<file path="config.mk">
export PLATFORM = asap7
export DESIGN_NAME = traceback_unit
export DESIGN_NICKNAME = d
export VERILOG_FILES = /design/src/rtl/align_pkg.sv /design/src/rtl/tb_decide.sv /design/src/rtl/traceback_unit.sv
export SDC_FILE = /design/constraint.sdc
export NUM_CORES = 1
export LEC_CHECK = 0
export BUFFER_PORTS_ARGS = -buffer_cell BUFx2_ASAP7_75t_R
export CAP_MARGIN = 40
export CORE_UTILIZATION = 50
export CORNER = BC
export CTS_CLUSTER_DIAMETER = 5
export DETAILED_ROUTE_END_ITERATION = 8
export PLACE_DENSITY = 0.71
export SLEW_MARGIN = 20
export SYNTH_ARGS = -nofsm -noshare
export SYNTH_HDL_FRONTEND = slang
export SYNTH_HIERARCHICAL = 1
export SYNTH_MINIMUM_KEEP_SIZE = 0
export SYNTH_SLANG_ARGS = --single-unit
</file>
<file path="constraint.sdc">
# times in ps, capacitances in fF
create_clock -name clk -period 660 [get_ports clk]
set_clock_uncertainty 5 [all_clocks]
set_input_delay 99 -clock clk [delete_from_list [all_inputs] [get_ports clk]]
set_output_delay 99 -clock clk [all_outputs]
set_load 2 [all_outputs]
</file>
<file path="src/rtl/align_pkg.sv">
// Shared definitions for the alignment traceback path.
//   SCORE_W / IDX_W : width of score values and matrix indices.
//   op_t            : op codes streamed out by the traceback (00 is never emitted).
//   tb_state_t      : traceback FSM states, also exported on the debug state output.
package align_pkg;

    localparam int SCORE_W = 32;
    localparam int IDX_W   = 32;

    typedef enum logic [1:0] {
        OP_DIAG = 2'b01,
        OP_UP   = 2'b10,
        OP_LEFT = 2'b11
    } op_t;

    typedef enum logic [2:0] {
        IDLE,
        LOAD,
        RD_CUR,
        RD_DIAG,
        RD_UP,
        DECIDE,
        EMIT,
        DONE
    } tb_state_t;

endpackage

</file>
<file path="src/rtl/tb_decide.sv">
// Combinational move selection for one interior traceback step.
//   i_cur  : H[i][j]
//   i_diag : H[i-1][j-1]
//   i_up   : H[i-1][j]
//   i_a    : symbol a[i]
//   i_b    : symbol b[j]
//   o_op   : chosen move (DIAG, then UP, then LEFT by priority)
// Scores wrap modulo 2^SCORE_W and are compared for exact equality.
module tb_decide
    import align_pkg::*;
#(
    parameter int MATCH    = 1,
    parameter int MISMATCH = 0,
    parameter int GAP      = 0
) (
    input  logic [SCORE_W-1:0] i_cur,
    input  logic [SCORE_W-1:0] i_diag,
    input  logic [SCORE_W-1:0] i_up,
    input  logic [SCORE_W-1:0] i_a,
    input  logic [SCORE_W-1:0] i_b,
    output logic [1:0]         o_op
);

    logic [SCORE_W-1:0] w_diag_score;
    logic [SCORE_W-1:0] w_up_score;

    always_comb begin
        w_diag_score = i_diag + ((i_a == i_b) ? SCORE_W'(MATCH) : SCORE_W'(MISMATCH));
        w_up_score   = i_up + SCORE_W'(GAP);
        if (w_diag_score == i_cur) begin
            o_op = OP_DIAG;
        end else if (w_up_score == i_cur) begin
            o_op = OP_UP;
        end else begin
            // LEFT is taken without a confirming read.
            o_op = OP_LEFT;
        end
    end

endmodule

</file>
<file path="src/rtl/traceback_unit.sv">
// Walks a filled score matrix from (N,M) back to (0,0) and streams the
// alignment as ops.
//   clk, reset          : clock, asynchronous active-low reset
//   start               : begin a walk (accepted only in IDLE or DONE)
//   rd_en, rd_i, rd_j   : read request to the matrix store (1-cycle latency)
//   rd_score, rd_a, rd_b: read data, valid the cycle after rd_en
//   op_valid, op_ready  : op stream handshake
//   op_code, op_i, op_j : move and the cell it leaves
//   finish, error       : walk complete / matrix inconsistency (valid with finish)
//   length              : number of ops emitted in this walk
//   dbg_state           : current FSM state
//
// Handshake: an op transfers on a rising edge where op_valid && op_ready.
// Once op_valid rises, op_code/op_i/op_j stay stable and op_valid stays high
// until that transfer happens.
//
// Interior step: LOAD, RD_CUR, RD_DIAG, RD_UP, DECIDE, EMIT. Reads issued in
// RD_CUR/RD_DIAG/RD_UP return in RD_DIAG/RD_UP/DECIDE respectively, so each
// state captures the data of the previous request. Boundary step (row or
// column 0): LOAD, EMIT.
module traceback_unit
    import align_pkg::*;
#(
    parameter int N        = 5,
    parameter int M        = 5,
    parameter int MATCH    = 1,
    parameter int MISMATCH = 0,
    parameter int GAP      = 0
) (
    input  logic               clk,
    input  logic               reset,
    input  logic               start,
    output logic               rd_en,
    output logic [IDX_W-1:0]   rd_i,
    output logic [IDX_W-1:0]   rd_j,
    input  logic [SCORE_W-1:0] rd_score,
    input  logic [SCORE_W-1:0] rd_a,
    input  logic [SCORE_W-1:0] rd_b,
    output logic               op_valid,
    input  logic               op_ready,
    output logic [1:0]         op_code,
    output logic [IDX_W-1:0]   op_i,
    output logic [IDX_W-1:0]   op_j,
    output logic               finish,
    output logic               error,
    output logic [31:0]        length,
    output logic [2:0]         dbg_state
);

    tb_state_t          r_state;
    logic [IDX_W-1:0]   r_i;
    logic [IDX_W-1:0]   r_j;
    logic [SCORE_W-1:0] r_cur;
    logic [SCORE_W-1:0] r_diag;
    logic [SCORE_W-1:0] r_a;
    logic [SCORE_W-1:0] r_b;
    // Set when a LEFT move drops onto column 0 from an interior cell; the
    // remaining UP chain always lands on (0,0), so it is reported at DONE.
    logic               r_left_edge;
    logic [1:0]         w_op;

    assign dbg_state = r_state;

    // Up score is consumed straight from the read port in DECIDE.
    tb_decide #(
        .MATCH    (MATCH),
        .MISMATCH (MISMATCH),
        .GAP      (GAP)
    ) u_decide (
        .i_cur  (r_cur),
        .i_diag (r_diag),
        .i_up   (rd_score),
        .i_a    (r_a),
        .i_b    (r_b),
        .o_op   (w_op)
    );

    always_ff @(posedge clk or negedge reset) begin
        if (!reset) begin
            r_state     <= IDLE;
            r_i         <= '0;
            r_j         <= '0;
            r_cur       <= '0;
            r_diag      <= '0;
            r_a         <= '0;
            r_b         <= '0;
            r_left_edge <= 1'b0;
            rd_en       <= 1'b0;
            rd_i        <= '0;
            rd_j        <= '0;
            op_valid    <= 1'b0;
            op_code     <= 2'b00;
            op_i        <= '0;
            op_j        <= '0;
            finish      <= 1'b0;
            error       <= 1'b0;
            length      <= '0;
        end else begin
            case (r_state)
                IDLE, DONE: begin
                    if (start) begin
                        r_i         <= IDX_W'(N);
                        r_j         <= IDX_W'(M);
                        length      <= '0;
                        error       <= 1'b0;
                        finish      <= 1'b0;
                        r_left_edge <= 1'b0;
                        r_state     <= LOAD;
                    end
                end
                LOAD: begin
                    if (r_i == '0 && r_j == '0) begin
                        finish  <= 1'b1;
                        error   <= r_left_edge;
                        r_state <= DONE;
                    end else if (r_i == '0) begin
                        op_code  <= OP_LEFT;
                        op_i     <= r_i;
                        op_j     <= r_j;
                        op_valid <= 1'b1;
                        r_state  <= EMIT;
                    end else if (r_j == '0) begin
                        op_code  <= OP_UP;
                        op_i     <= r_i;
                        op_j     <= r_j;
                        op_valid <= 1'b1;
                        r_state  <= EMIT;
                    end else begin
                        rd_en   <= 1'b1;
                        rd_i    <= r_i;
                        rd_j    <= r_j;
                        r_state <= RD_CUR;
                    end
                end
                RD_CUR: begin
                    rd_i    <= r_i - 1'b1;
                    rd_j    <= r_j - 1'b1;
                    r_state <= RD_DIAG;
                end
                RD_DIAG: begin
                    r_cur   <= rd_score;
                    r_a     <= rd_a;
                    r_b     <= rd_b;
                    rd_i    <= r_i - 1'b1;
                    rd_j    <= r_j;
                    r_state <= RD_UP;
                end
                RD_UP: begin
                    r_diag  <= rd_score;
                    rd_en   <= 1'b0;
                    r_state <= DECIDE;
                end
                DECIDE: begin
                    op_code  <= w_op;
                    op_i     <= r_i;
                    op_j     <= r_j;
                    op_valid <= 1'b1;
                    if (w_op == OP_LEFT && r_j == IDX_W'(1)) begin
                        r_left_edge <= 1'b1;
                    end
                    r_state <= EMIT;
                end
                EMIT: begin
                    if (op_ready) begin
                        op_valid <= 1'b0;
                        length   <= length + 32'd1;
                        case (op_code)
                            OP_DIAG: begin
                                r_i <= r_i - 1'b1;
                                r_j <= r_j - 1'b1;
                            end
                            OP_UP:   r_i <= r_i - 1'b1;
                            default: r_j <= r_j - 1'b1;
                        endcase
                        r_state <= LOAD;
                    end
                end
                default: r_state <= IDLE;
            endcase
        end
    end

endmodule

</file>
==> summary.md <==
| Metric | Value |
|---|---|
| Status | finished clean |
| Post-synth top flop | DFFASRHQNx1 |
| Max IR drop VDD | 4.65 mV |
| Most common cell in the netlist | DFFASRHQNx1 |
| Post-CTS Repair Setup Buffers | 0 |
| GPL Wtd Cong | 0.607 |
| Number of CTS-inserted buffers | 49 |
| M4 wire length | 719 um |
| DR WL M3 | 3450 um |
| Pleak | 190 nW |
| Effective utilization at floorplan | 50.5% |
| Nets | 2846 |
| Area Growth Syn to Fin | 17.7% |
| Post-cts resize count | 0 |
| Global Route Usage Sum | 11.4% |
| Syn Inst Count | 2187 |
| Worst path slowest cell | DFFASRHQNx1 |
| Final worst-path cycle share | 64.1% |
| Total core area | 608 sq um |
| Worst Hold Class | input pin to flip-flop |
| CP delay by family, top | simple AND/OR/NAND/NOR gates |
| Fin util | 59.4% |
| DRT antenna net count | 0 |
| CTS tree | built |
| Final setup vio count | 0 |
| Root buffer cell | BUFx8 |
| Syn Std Cell Area | 307 sq um |
| Design area | 361 sq um |
| Worst EP arrival | 474 ps |
| Setup CP Type | flip-flop to flip-flop |
| Worst path cell trace | INVx1 > AND4x2 > AND3x2 > AND4x1 > AND5x1 > NAND3x1 > OA211x2 > OA211x2 > NAND3x1 > OR2x2 > AND4x1 > AND4x1 > AND5x1 > OA21x2 |
| Syn avg cell area | 0.140 sq um |
| Vias in the first global route | 20000 |
| Cell mode on critical path | AND4x1 |
| Die X | 26.8 um |
| Placement Rows | 91 |
| Critical Path Max Stage Delay | 43 ps |
| Flops & latches, synth | 362 |
| Worst-path clk slew | 9 ps |
| Maximum clock path buffer count | 3 |
| Top cells by area, synth | DFFASRHQNx1, AO21x1, XNOR2x2 |
| I/O Buffers | 268 |
| Vias post-DR | 22000 |
| Fmax | 2370 MHz |
| DP HPWL | 4980 um |
| Cts hold-fix bufs | 0 |
| Asr flop ratio synth | 100% |
| RSZ-0062 raised after global routing | false |
| Final setup margin | 237 ps |
| IO Pins | 269 |
| Startpoint Class | flip-flop |
| Clock Latency Late Sink | 78 ps |
| Power Density | 13300 mW/mm^2 |
| CP required | 711 ps |
| Distinct cells, synth | 51 |
| Share of the synthesized area in the top cell type | 44.8% |
| Antenna diode count | 0 |
| Worst slew margin | 33.9% |
| Post-layout min period | 423 ps |
| Slew @ Worst Pin | 212 ps |
| Count of pins over their slew limit | 0 |
| Largest net degree at the start of global routing | 142 |
| Post-Route WL | 6820 um |
| Fillers | 3163 |
| Sequential area share after synthesis | 44.8% |
| Via/cell ratio | 7.41 |
| Share of layout cells above drive strength 1 | 28.8% |
| Dpl ws | 250 ps |
| Remaining Overflow, GRT | 0 |
| YS warnings | 33 |
| DRC | 0 |
| Die area | 716 sq um |
| Max_cap viols | 0 |
| Setup TNS | 0 ps |
| Synth area leader | DFFASRHQNx1 |
| Clk sink count | 362 |
| Critical Path Fanout Max | 8 |
| H-tree depth | 2 |
| Hold Vio Cnt, Final | 0 |
| Die H | 26.8 um |
| Critical path endpoint category | flip-flop |
| Top cells by count, synth | DFFASRHQNx1, INVx1, AO21x1, NOR2x1, BUFx2 |
| Worst Path Buf+Inv | 1 |
| First-pass GRT wire length | 10600 um |
| DRT Pass-1 Iters | 4 |
| Total power | 4.78 mW |
| WL per Instance | 2.30 um |
| M2 WL | 2400 um |
| Placed cell area | 339 sq um |
| Drt initial violations | 534 |
==> worst paths after layout <==
path,start,endpoint,slack [ps],cells past startpoint
max in group asynchronous,reset,r_diag[27]$_DFFE_PN0P_,429,4
min,rd_b[26],r_b[26]$_DFFE_PN0P_,30,2
max reg2reg,r_diag[3]$_DFFE_PN0P_,r_left_edge$_DFFE_PN0P_,237,14
max,r_diag[3]$_DFFE_PN0P_,r_left_edge$_DFFE_PN0P_,237,14
min in group asynchronous,reset,rd_j[19]$_DFFE_PN0P_,37,2
min reg2reg,rd_i[24]$_DFFE_PN0P_,rd_i[24]$_DFFE_PN0P_,35,1
==> per-layer routing <==
layer	vias up	part of all wire (%)	GRT usage (%)
M1	8009	-	-
M2	12200	35	26.6
M3	1500	51	23.8
M4	233	11	2.81
M5	4	3.7	2.79
M6	0	0	0
M7	-	0	0
==> final cells by class <==
cell class	count	area, sq um	area share, %
Multi-Input combinational cell	1322	142	39.2
Sequential cell	362	137	38.0
Timing Repair Buffer	293	24.3	6.73
Clock buffer	62	17.2	4.78
Tie cell	362	15.8	4.39
Inverter	356	15.6	4.31
Tap cell	182	5.31	1.47
Clock inverter	28	3.81	1.05
==> cells in the final DEF (no fill, tap or decap), types with 98 or more instances in the layout <==
cell,n
XNOR2x2,103
INVx1,356
AOI21x1,103
NOR2x1,141
AND3x1,98
DFFASRHQNx1,362
AND2x2,107
AO21x1,260
TIEHIx1,362
BUFx2,270
==> through the flow <==
step                hold WS, ps  instances
floorplan                  31.9       2548
global placement           33.6       2863
detailed placement         34.6       2874
CTS                        22.9       2964
global route               25.0       2967
finish                     29.7       2967
==> logic make-up after synthesis <==
logic type | count (synthesis) | synth area share (%)
simple gates | 589 | 18.5
other cells | 1 | 0.0143
buf+inv | 502 | 9.06
compound gates | 577 | 19.5
xor+xnor | 156 | 8.20
flops | 362 | 44.8
==> state kept, by name (all words and copies together) (netlist names), 2 cells and up <==
register,count
op_code,2
r_j,32
rd_i,32
rd_j,32
dbg_state,3
r_a,32
r_i,32
length,32
op_i,32
r_diag,32
op_j,32
r_cur,32
r_b,32
==> report_power, final <==
part           leakage, nW  switching, mW  internal [mW]
Clock                 19.4          0.435          0.768
Combinational          131           1.16           1.10
Sequential            39.7          0.226           1.09
(Power assumes the default switching activity.)
